$ cat config.mk
export PLATFORM = ihp-sg13g2
export DESIGN_NAME = mips_bus_arbiter
export DESIGN_NICKNAME = d
export VERILOG_FILES = /design/src/rtl/mips_bus_arbiter_pkg.sv /design/src/rtl/arb_watchdog.sv /design/src/rtl/mips_bus_arbiter.sv
export SDC_FILE = /design/constraint.sdc
export NUM_CORES = 1
export LEC_CHECK = 0
export ABC_AREA = 0
export ABC_CLOCK_PERIOD_IN_PS = 1500
export BUFFER_PORTS_ARGS = -buffer_cell sg13g2_buf_2
export CORE_MARGIN = 22
export CORE_UTILIZATION = 28
export CTS_CLUSTER_SIZE = 8
export DETAILED_ROUTE_END_ITERATION = 10
export GPL_TIMING_DRIVEN = 0
export PLACE_DENSITY = 0.89
export SYNTH_ARGS = -nofsm -noshare
export SYNTH_HDL_FRONTEND = slang
export SYNTH_SLANG_ARGS = --single-unit
$ cat constraint.sdc
create_clock -name clk -period 1.5 [get_ports clk]
set_input_delay 0.45 -clock clk [delete_from_list [all_inputs] [get_ports clk]]
set_output_delay 0.45 -clock clk [all_outputs]
set_load 0.02 [all_outputs]
$ cat src/rtl/mips_bus_arbiter_pkg.sv
// Shared types for the MIPS instruction/data bus arbiter.
package mips_bus_arbiter_pkg;

  localparam int unsigned WATCHDOG_W = 8;

  typedef enum logic [1:0] {
    ARB_IDLE   = 2'b00,
    ARB_GRANT0 = 2'b01,
    ARB_GRANT1 = 2'b10
  } arb_state_t;

endpackage

$ cat src/rtl/arb_watchdog.sv
// Wait-cycle counter for one granted transfer; expired while count equals limit.
module arb_watchdog
  import mips_bus_arbiter_pkg::*;
(
  input  logic                  clk,
  input  logic                  reset,
  input  logic                  clear,
  input  logic                  enable,
  input  logic [WATCHDOG_W-1:0] limit,
  output logic                  expired
);

  logic [WATCHDOG_W-1:0] count;

  always_ff @(posedge clk or negedge reset) begin
    if (!reset) begin
      count <= '0;
    end else if (clear) begin
      count <= '0;
    end else if (enable) begin
      count <= count + WATCHDOG_W'(1);
    end
  end

  assign expired = (count == limit);

endmodule

$ cat src/rtl/mips_bus_arbiter.sv
// Two-requester Avalon arbiter (m0 = fetch, m1 = data) with a wait watchdog.
// Define ARB_ROUND_ROBIN_EN for round-robin ties; default is fixed priority to m1.
module mips_bus_arbiter
  import mips_bus_arbiter_pkg::*;
#(
  parameter int unsigned MAX_WAIT = 255
) (
  input  logic        clk,
  input  logic        reset,
  input  logic [31:0] m0_address,
  input  logic [31:0] m0_writedata,
  input  logic        m0_read,
  input  logic        m0_write,
  input  logic [3:0]  m0_byteenable,
  output logic [31:0] m0_readdata,
  output logic        m0_waitrequest,
  input  logic [31:0] m1_address,
  input  logic [31:0] m1_writedata,
  input  logic        m1_read,
  input  logic        m1_write,
  input  logic [3:0]  m1_byteenable,
  output logic [31:0] m1_readdata,
  output logic        m1_waitrequest,
  output logic [31:0] address,
  output logic [31:0] writedata,
  output logic        read,
  output logic        write,
  output logic [3:0]  byteenable,
  input  logic [31:0] readdata,
  input  logic        waitrequest,
  output logic [1:0]  grant,
  output logic        bus_error
);

  localparam logic [WATCHDOG_W-1:0] WAIT_LIMIT = WATCHDOG_W'(MAX_WAIT);

  arb_state_t state;
  logic req0, req1, pick1;
  logic granted, sel1, own_read, own_write, own_req;
  logic expired, done, abort;

  assign req0      = m0_read | m0_write;
  assign req1      = m1_read | m1_write;
  assign granted   = (state != ARB_IDLE);
  assign sel1      = (state == ARB_GRANT1);
  assign own_read  = sel1 ? m1_read  : m0_read;
  assign own_write = sel1 ? m1_write : m0_write;
  assign own_req   = granted & (own_read | own_write);
  assign abort     = own_req & expired;
  assign done      = own_req & ~expired & ~waitrequest;
  assign bus_error = abort;

  arb_watchdog u_watchdog (
    .clk     (clk),
    .reset   (reset),
    .clear   (~granted),
    .enable  (own_req & waitrequest & ~expired),
    .limit   (WAIT_LIMIT),
    .expired (expired)
  );

`ifdef ARB_ROUND_ROBIN_EN
  // last1 remembers the previous owner; a tie goes to the other requester.
  logic last1;
  assign pick1 = req1 & (~req0 | ~last1);

  always_ff @(posedge clk or negedge reset) begin
    if (!reset) begin
      last1 <= 1'b1;
    end else if (state == ARB_IDLE && (req0 || req1)) begin
      last1 <= pick1;
    end
  end
`else
  assign pick1 = req1;
`endif

  always_ff @(posedge clk or negedge reset) begin
    if (!reset) begin
      state <= ARB_IDLE;
      grant <= 2'b00;
    end else begin
      case (state)
        ARB_IDLE: begin
          if (pick1) begin
            state <= ARB_GRANT1;
            grant <= 2'b10;
          end else if (req0) begin
            state <= ARB_GRANT0;
            grant <= 2'b01;
          end
        end
        default: begin
          // Owner is never pre-empted; leave only on completion, abort or drop.
          if (!own_req || done || abort) begin
            state <= ARB_IDLE;
            grant <= 2'b00;
          end
        end
      endcase
    end
  end

  always_comb begin
    address        = '0;
    writedata      = '0;
    byteenable     = '0;
    read           = 1'b0;
    write          = 1'b0;
    m0_readdata    = '0;
    m1_readdata    = '0;
    m0_waitrequest = 1'b1;
    m1_waitrequest = 1'b1;
    if (granted) begin
      address    = sel1 ? m1_address    : m0_address;
      writedata  = sel1 ? m1_writedata  : m0_writedata;
      byteenable = sel1 ? m1_byteenable : m0_byteenable;
      write      = own_write & ~expired;
      read       = own_read & ~own_write & ~expired;
    end
    if (done || abort) begin
      if (sel1) begin
        m1_waitrequest = 1'b0;
        m1_readdata    = done ? readdata : '0;
      end else begin
        m0_waitrequest = 1'b0;
        m0_readdata    = done ? readdata : '0;
      end
    end
  end

endmodule
==> metrics.md, run 1 <==
| Metric | Value |
|---|---|
| RR Startpoint | `state[0]` |
| DP Wirelength | `17800 um` |
| Wl on Metal2 | `14000 um` |
| Share of cells above drive strength 1 | `0.620` |
| Chip Height | `148 um` |
| RR Endpoint | `u_watchdog.count[3]` |
| Post-synth cell types | `25` |
| Vias in the first global route | `3476` |
| Crit path max-delay cell type | `dfrbpq_2` |
| Worst vdd ir | `0.00758 V` |
| Setup crit start kind | `flip-flop` |
| Final WL | `26700 um` |
| Post-Place Cells | `roughly 630` |
| Layout Nets | `846` |
| DR WL/cell | `39.9 um` |
| Final hold violation count | `0` |
| Hold Path Class | `flip-flop to flip-flop` |
| Hold endpoint | `u_watchdog.count[7]` |
| First DRT Iteration DRCs | `621` |
| Crit-path leading delay family | `simple AND/OR/NAND/NOR gates` |
| Root buffer cell | `buf_4` |
| DR WL Metal4 | `2850 um` |
| R2R cell count | `9` |
| Power per cell area | `564 nW/um^2` |
| Design Power | `5.11 mW` |
| Worst Tran Pin Value | `0.235 ns` |
| Post-route cell area | `between 9000 and 10000 um^2` |
| Warning count from the yosys run | `1` |
| Max-fanout violation count | `0` |
| CTS tree | `done` |
| Pre-antenna DRT Iters | `4` |
| Clock Latency Late Sink | `0.17 ns` |
| Final Skew | `0.00224 ns` |
| Core Area | `10600 um^2` |
| CTS Sinks | `10` |
| CTS H-tree lvls | `1` |
| Count of input and output buffers | `313` |
| RSZ-0062 raised after global routing | `yes` |
| Net Count, Synth | `469` |
| First-pass GRT wire length | `30900 um` |
| Hold Path Depth | `2` |
| Cell Rows | `27` |
| Cell Count, Final, Fillers Out | `~670` |
| Status | `finished, violations left` |
| Final Cycle Share | `1.11` |
| Worst endpoint data arrival time | `1.21 ns` |
| Top sig layer | `Metal5` |
| Area grow syn2layout | `199%` |
| Main synth FF type | `dfrbpq_1` |
| Vias | `4066` |
| Die Area | `21900 um^2` |
| Worst hold slack | `0.331 ns` |
| Average size of a mapped cell | `10.3 um^2` |
| Hold Path Origin | `u_watchdog.count[6]` |
| Worst-path clk slew | `~0.04 ns` |
| Final min period | `1.66 ns` |
| Max Cap Viol | `0` |
| CP Capture Type | `primary output` |
| Initial antenna violation count | `0` |
| Synth Register Bits | `10` |
| Die X-Extent | `148 um` |
| Flop2flop setup slack | `about 0.18 ns` |
| WP buf/inv | `4` |
| Initial Util | `0.286` |
| Slack of the critical path | `-0.161 ns` |
| Required time of the critical path | `~1.1 ns` |
| Aggregate global-route resource usage | `0.132` |
| TritonCTS Buffers | `3` |
| I/O pin count | `314` |
| Failing checks | `setup timing` |
| Via density | `between 6 and 7` |
| Seq/Total Area, Yosys | `0.162` |
| Detail Route Metal3 WL | `9810 um` |
| DRC | `0` |
| Bufs on Longest Clock Path | `2` |
| Headroom to the max-slew limit | `0.906` |
| Critical Path Fanout Max | `8` |
| Slew Limit Fails | `0` |
| Routability cong. | `approximately 0.65` |
| Placed cell areas | `~6000 um^2` |
| ANT cells | `0` |
| P_leak | `265 nW` |
| Top cell by count, worst path | `buf_8` |
| N_taps | `0` |
| Slowest stage delay, CP | `0.19 ns` |
| Pin count of the biggest net entering global routing | `11` |
| Final ANT Viol Nets | `0` |
| Synth Cell Area | `3030 um^2` |
| GRT Residual Overflow | `0` |
| Final Setup Violations | `120` |
| Critical path class | `flip-flop to primary output` |
| Fmax | `roughly 0.6 GHz` |
| Mapped Cells | `between 200 and 300` |
| Worst-path cell chain | `and4_2 > and2_2 > nor4_2 > buf_8 > buf_8 > buf_16 > and2_1 > buf_2` |
[timing repair]
| action | 4_1_cts | 5_1_grt |
|---|---|---|
| resized for setup | 155 | 132 |
| hold buffers | 0 | 0 |
| setup buffers | 20 | 25 |
| setup endpoints to repair | 137 | 130 |
| pin swaps | 61 | 57 |
[sequential cells by signal, indices dropped and copies added (netlist names)]
name / count
state: 2
u_watchdog.count: 8
[tightest hold or removal path, delay by kind of cell, from the launching register on]
kind | cells | cell delay (ns)
AO/OA/AOI/OAI | 1 | 0.06
flip-flops | 1 | 0.19
AND/OR/NAND/NOR | 1 | 0.04
[cell type report]
cell class                 instances  area (um^2)
buffer                            16          298
clock buffer                       3         43.5
fill                             316         1520
inverter                          76          434
multi-input combinational        183         1940
sequential                        10          503
timing repair buffer             381         5850
[cells in the mapped netlist, drive strengths merged, types with 2 or more instances]
cell    count  area [um^2]
inv        76          414
a22oi      69          749
and2       67          608
buf        25          238
nor2       11         79.8
dfrbpq     10          490
mux2        7          127
nand3       4         36.3
a21oi       3         27.2
nand4       3         32.7
nor2b       3         27.2
o21ai       3         27.2
a21o        2         25.4
and4        2         30.8
nand3b      2         25.4
nor3        2         25.4
[layer usage]
metal | track usage | vias up
Metal1 | - | 1723
Metal2 | 0.371 | 1992
Metal3 | 0.177 | 347
Metal4 | 0.00490 | 4
Metal5 | 0 | -
[stage by stage]
stage          setup TNS [ns]  utilization  setup WS, ns
4_1_cts                 -7.95        0.730        -0.143
3_3_place_gp           -13.10        0.555        -0.220
5_1_grt                -17.74        0.857        -0.197
2_1_floorplan         -0.0424            -      -0.00141
3_5_place_dp           -31.89        0.571        -0.431
6_report               -11.32        0.857        -0.161
[cells in the final DEF (no fill, tap or decap), types with 2 or more instances in the layout]
cell      count
buf_8       129
buf_1        31
buf_4         4
nand3_1       4
dfrbpq_1      3
nand4_1       3
and2_1       44
mux2_1        7
a21oi_1       3
inv_2        11
a21o_1        2
buf_16       20
nor2_1       10
o21ai_1       3
a22oi_1      69
inv_1        65
and2_2       23
nand3b_1      2
dfrbpq_2      7
buf_2       216
nor2b_1       2
[power by group]
group          internal, mW  switching (mW)
Combinational          2.65            1.90
Clock                0.0733          0.0555
Sequential            0.417          0.0205
[worst max-delay path by stage]
stage                              startpoint         endpoint  cells after the start
after floorplan                       m1_read  m1_readdata[10]                      4
after global placement               m1_write   m1_readdata[3]                      6
after detailed placement             m1_write   m1_readdata[3]                      7
after CTS                 u_watchdog.count[1]  m1_readdata[19]                      8
after global routing                 state[0]    writedata[17]                     10
final                     u_watchdog.count[2]  m1_readdata[27]                      8
[logic make-up (layout without fill, tap and decap cells)]
logic type             count (synthesis)  after routing  synth area share
AOI/OAI and AO/OA                     77             77             0.274
buffers and inverters                101            476             0.215
DFF                                   10             10             0.162
muxes                                  7              7            0.0420
and+or+nand+nor                       99             99             0.307
Note: power is estimated with default switching activity, not from simulation.
==> run 2, diff against run 1 <==
--- a/config.mk
+++ b/config.mk
@@ -13,7 +13,7 @@
 export CTS_CLUSTER_SIZE = 8
 export DETAILED_ROUTE_END_ITERATION = 10
 export GPL_TIMING_DRIVEN = 0
-export PLACE_DENSITY = 0.89
+export PLACE_DENSITY = 0.9
 export SYNTH_ARGS = -nofsm -noshare
 export SYNTH_HDL_FRONTEND = slang
 export SYNTH_SLANG_ARGS = --single-unit
==> metrics.md, run 2 (synthesis results as in run 1) <==
| Metric | Value |
|---|---|
| Chip Height | `148 um` |
| Vias in the first global route | `approximately 3400` |
| Final Skew | `0.000643 ns` |
| Worst-path clk slew | `approximately 0.040 ns` |
| GRT Residual Overflow | `0` |
| Aggregate global-route resource usage | `0.132` |
| Flop pwr share | `0.084` |
| Hold Path Class | `flip-flop to flip-flop` |
| CP Capture Type | `primary output` |
| Area grow syn2layout | `208%` |
| Largest register by flop count | `u_watchdog.count` |
| Switch Pwr | `1.98 mW` |
| Hold Path Depth | `1` |
| Die Area | `21900 um^2` |
| CTS H-tree lvls | `1` |
| Worst hold slack | `0.367 ns` |
| CTS Sinks | `10` |
| Vias | `4086` |
| Die X-Extent | `148 um` |
| Worst vdd ir | `0.00909 V` |
| Metal4 usage | `0.0160` |
| Post-Place Cells | `about 630` |
| Worst endpoint data arrival time | `around 1.3 ns` |
| N_taps | `0` |
| Via density | `6.05` |
| Largest register FFs | `8` |
| P_leak | `roughly 260 nW` |
| Status | `finished, violations left` |
| Logic gate share of total power | `0.890` |
| Final Setup Violations | `approximately 130` |
| Clk pwr share | `0.026` |
| Initial Util | `0.286` |
| Layout Utilization | `0.883` |
| First DRT Iteration DRCs | `528` |
| Core Area | `~11000 um^2` |
| TritonCTS Buffers | `3` |
| Crit-path leading delay family | `simple AND/OR/NAND/NOR gates` |
| Slew Limit Fails | `0` |
| CTS tree | `done` |
| Root buffer cell | `buf_4` |
| Max-fanout violation count | `0` |
| Switch share | `0.378` |
| Cell Count, Final, Fillers Out | `675` |
| Count of input and output buffers | `313` |
| Post-route cell area | `approximately 9300 um^2` |
| Required time of the critical path | `1.05 ns` |
| Most common cell after layout, fill and taps aside | `buf_2` |
| Headroom to the max-slew limit | `0.902` |
| R2R cell count | `9` |
| DP Wirelength | `17200 um` |
| RSZ-0062 raised after global routing | `yes` |
| Failing checks | `setup timing` |
| Final Cycle Share | `1.15` |
| Pin count of the biggest net entering global routing | `9` |
| Critical path class | `flip-flop to primary output` |
| Design Power | `5.24 mW` |
| I/O pin count | `314` |
| ANT cells | `0` |
| Final hold violation count | `0` |
| Instance count on the critical path | `8` |
| Slack of the critical path | `-0.230 ns` |
| Routability cong. | `0.649` |
| WP buf/inv | `4` |
| Worst Tran Pin Value | `0.245 ns` |
| Final min period | `between 1.5 and 2 ns` |
| Placed cell areas | `6050 um^2` |
| Metal2 GRT Util | `0.374` |
| Commonest non-fill, non-tap cells in the layout | `buf_2, buf_8, inv_1` |
| Metal3 Usage GRT | `0.168` |
| Share of cells above drive strength 1 | `0.624` |
| Critical Path Fanout Max | `8` |
| Bufs on Longest Clock Path | `2` |
| Final ANT Viol Nets | `0` |
| Cell Rows | `27` |
| Worst-path cell chain | `and4_2 > and2_2 > buf_2 > nor3_2 > buf_2 > buf_8 > and2_2 > buf_8` |
| Layout Nets | `852` |
| Initial antenna violation count | `0` |
| Slowest stage delay, CP | `0.20 ns` |
| Power per cell area | `561 nW/um^2` |
| Final WL | `26800 um` |
| Pre-antenna DRT Iters | `5` |
| Crit path max-delay cell type | `dfrbpq_2` |
| Pint | `between 3 and 4 mW` |
| First-pass GRT wire length | `30600 um` |
| Fmax | `0.578 GHz` |
| DRC | `0` |
| Setup crit start kind | `flip-flop` |
| DR WL/cell | `39.8 um` |
| Grt peak-use layer | `Metal2` |
| Clock Latency Late Sink | `0.17 ns` |
| Max Cap Viol | `0` |
| Leading registers by flop count | `u_watchdog.count (8), state (2)` |
==> run 2: power groups by stage <==
stage               clock, mW  sequential (mW)  combinational (mW)
detailed placement          0            0.436                2.28
floorplan                   0            0.441                1.22
global route            0.150            0.441                4.84
global placement            0            0.435                2.12
CTS                     0.136            0.435                2.81
finish                  0.137            0.439                4.67
==> run 2: metal layers <==
layer	up-vias	routed length, um
Metal4	0	2990
Metal3	370	9530
Metal1	1743	-
Metal5	-	0
Metal2	1973	14300
==> run 2: area by class of cell <==
cell class / count / area (um^2)
repair buffers: 383 / 5910
inverters: 76 / 419
plain buffers: 20 / 504
flip-flops and latches: 10 / 501
clock buffers: 3 / 43.5
multi-input cells: 183 / 1960
fillers: 284 / 1240
==> run 2: final timing paths <==
kind,endpoint,startpoint,slack [ns]
max,m0_readdata[20],u_watchdog.count[0],-0.23
min,state[1],state[1],0.37
max reg2reg,u_watchdog.count[0],state[0],0.07
min reg2reg,state[1],state[1],0.37
max in group asynchronous,u_watchdog.count[2],reset,0.72
min in group asynchronous,u_watchdog.count[7],reset,0.47
==> run 2: worst register-to-register path, stage delays in order, from the launching register on <==
cell      delay, ns
dfrbpq_2       0.21
buf_1          0.09
o21ai_1        0.10
buf_2          0.11
buf_1          0.07
o21ai_1        0.08
buf_4          0.15
buf_1          0.15
and2_1         0.17
mux2_1         0.19
==> run 2: what timing repair did <==
item / 4_1_cts / 5_1_grt
hold buffers: 0 / 0
setup endpoints to repair: 136 / 136
setup buffers: 22 / 25
pin swaps: 64 / 56
resized for setup: 137 / 161
==> run 2: through the flow <==
| stage | TNS, ns | setup slack (ns) |
|---|---|---|
| final | -16.08 | -0.230 |
| after global placement | -13.76 | -0.207 |
| after detailed placement | -31.59 | -0.436 |
| after global routing | -22.86 | -0.272 |
| after floorplan | -0.0424 | -0.00141 |
| after CTS | -11.31 | -0.128 |
==> run 3, diff against run 2 <==
--- a/config.mk
+++ b/config.mk
@@ -13,7 +13,7 @@
 export CTS_CLUSTER_SIZE = 8
 export DETAILED_ROUTE_END_ITERATION = 10
 export GPL_TIMING_DRIVEN = 0
-export PLACE_DENSITY = 0.9
+export PLACE_DENSITY = 0.78
 export SYNTH_ARGS = -nofsm -noshare
 export SYNTH_HDL_FRONTEND = slang
 export SYNTH_SLANG_ARGS = --single-unit
==> metrics.md, run 3 (synthesis results as in run 1) <==
| Metric | Value |
|---|---|
| DR WL/cell | `roughly 40 um` |
| Worst endpoint data arrival time | `1.23 ns` |
| Core Area | `10600 um^2` |
| Layout Utilization | `0.882` |
| I/O pin count | `314` |
| WP buf/inv | `4` |
| Vias | `about 4000` |
| Vias in the first global route | `roughly 3500` |
| Fillcell total | `257` |
| Commonest non-fill, non-tap cells in the layout | `buf_2, buf_8, a22oi_1, inv_1, and2_1` |
| Final Skew | `0.00256 ns` |
| Max-fanout violation count | `0` |
| Final hold violation count | `0` |
| Top cell by count, worst path | `buf_8` |
| Hold Path Class | `flip-flop to flip-flop` |
| Pin count of the biggest net entering global routing | `11` |
| P_leak | `265 nW` |
| CTS Sinks | `10` |
| Area grow syn2layout | `208%` |
| First-pass GRT wire length | `30900 um` |
| Max Cap Viol | `0` |
| Flop2flop setup slack | `about 0.15 ns` |
| ANT cells | `0` |
| Worst Tran Pin Value | `0.239 ns` |
| Worst-path cell chain | `buf_16 > o21ai_1 > nor3_2 > buf_2 > buf_8 > and2_2 > buf_8` |
| Wl on Metal2 | `~13000 um` |
| Largest register FFs | `8` |
| Chip Height | `roughly 150 um` |
| Worst vdd ir | `0.0131 V` |
| RR Startpoint | `state[0]` |
| Most common cell after layout, fill and taps aside | `buf_2` |
| Clock Latency Late Sink | `about 0.17 ns` |
| Cell Count, Final, Fillers Out | `~670` |
| Final min period | `1.68 ns` |
| N_taps | `0` |
| Cell Rows | `27` |
| Final WL | `around 27000 um` |
| Required time of the critical path | `1.05 ns` |
| RR Endpoint | `u_watchdog.count[5]` |
| Crit-path leading delay family | `buffers and inverters` |
| GRT Residual Overflow | `0` |
| Post-Place Cells | `631` |
| Hold endpoint | `u_watchdog.count[7]` |
| Pre-antenna DRT Iters | `4` |
| DR WL Metal4 | `3090 um` |
| Root buffer cell | `buf_4` |
| Initial antenna violation count | `0` |
| DRC | `0` |
| Bufs on Longest Clock Path | `2` |
| Final Setup Violations | `126` |
| TritonCTS Buffers | `3` |
| Die X-Extent | `148 um` |
| Leading registers by flop count | `u_watchdog.count (8), state (2)` |
| Setup tns final | `-12.47 ns` |
| CP Capture Type | `primary output` |
| Headroom to the max-slew limit | `0.905` |
| Via density | `6.11` |
| Hold Path Origin | `u_watchdog.count[7]` |
| Number of hold buffers added after cts | `0` |
| R2R cell count | `9` |
| Initial Util | `0.286` |
| Die Area | `21900 um^2` |
| Power per cell area | `between 500 and 600 nW/um^2` |
| Aggregate global-route resource usage | `0.133` |
| CTS tree | `done` |
| Critical path class | `input pin to primary output` |
| DP Wirelength | `17300 um` |
| Layout Nets | `~850` |
| Detail Route Metal3 WL | `between 10000 and 15000 um` |
| Status | `finished, violations left` |
| Slew Limit Fails | `0` |
| Setup crit start kind | `input pin` |
| Worst hold slack | `between 0.3 and 0.4 ns` |
| Crit path max-delay cell type | `nor3_2` |
| Hold Path Depth | `2` |
| Fmax | `0.594 GHz` |
| Final Cycle Share | `1.12` |
| Slowest stage delay, CP | `around 0.19 ns` |
| Share of cells above drive strength 1 | `0.625` |
| Slack of the critical path | `-0.182 ns` |
| Count of input and output buffers | `313` |
| First DRT Iteration DRCs | `391` |
| Largest register by flop count | `u_watchdog.count` |
| Final ANT Viol Nets | `0` |
| Routability cong. | `0.657` |
| CTS H-tree lvls | `1` |
| Worst-path clk slew | `0.04 ns` |
| RSZ-0062 raised after global routing | `yes` |
| Failing checks | `setup timing` |
| Critical Path Fanout Max | `8` |
run 3: worst max path at each step:
stage,startpoint,to,slack [ns],cells past startpoint
finish,m0_write,m0_readdata[3],-0.18,7
global route,u_watchdog.count[0],m1_readdata[14],-0.25,8
CTS,u_watchdog.count[1],m1_readdata[2],-0.14,8
detailed placement,m1_write,m1_readdata[2],-0.41,7
global placement,m1_write,m1_readdata[2],-0.23,6
floorplan,m1_read,m1_readdata[10],-0.001,4
run 3: per-layer routing:
layer / vias to the layer above / GRT usage / part of all wire
Metal1: 1729 / - / -
Metal2: 2007 / 0.361 / 0.50
Metal3: 363 / 0.181 / 0.38
Metal4: 4 / 0.0153 / 0.12
Metal5: - / 0 / 0.00019
run 3: stage by stage:
step / area [um^2] / setup WS, ns / total power, mW
after global routing: 9330 / -0.248 / 5.53
after CTS: 7620 / -0.137 / 3.46
after floorplan: 3030 / -0.00141 / 1.66
after detailed placement: 6040 / -0.405 / 2.72
after global placement: 5870 / -0.225 / 2.60
final: 9330 / -0.182 / 5.35
run 3: final cells by class:
type | count | area [um^2] | area share
repair buffers | 378 | 5820 | 0.623
multi-input cells | 183 | 1950 | 0.209
plain buffers | 22 | 582 | 0.0624
flip-flops and latches | 10 | 506 | 0.0543
inverters | 76 | 426 | 0.0457
clock buffers | 3 | 43.5 | 0.00467
run 3: report_power, final:
part | switching [mW] | total [mW] | internal [mW]
registers | 0.0251 | 0.443 | 0.418
logic | 1.93 | 4.78 | 2.85
clock network | 0.0569 | 0.130 | 0.0733
run 3: tightest hold or removal path, cell delays in order (launching register included):
cell	delay, ns
dfrbpq_2	0.19
inv_1	0.03
a21oi_1	0.05
run 3: what timing repair did:
action / in CTS / in global routing
cloned: 0 / 0
setup buffers: 29 / 17
pin swaps: 64 / 74
gates resized for setup: 136 / 158
endpoints found under the setup margin: 135 / 138
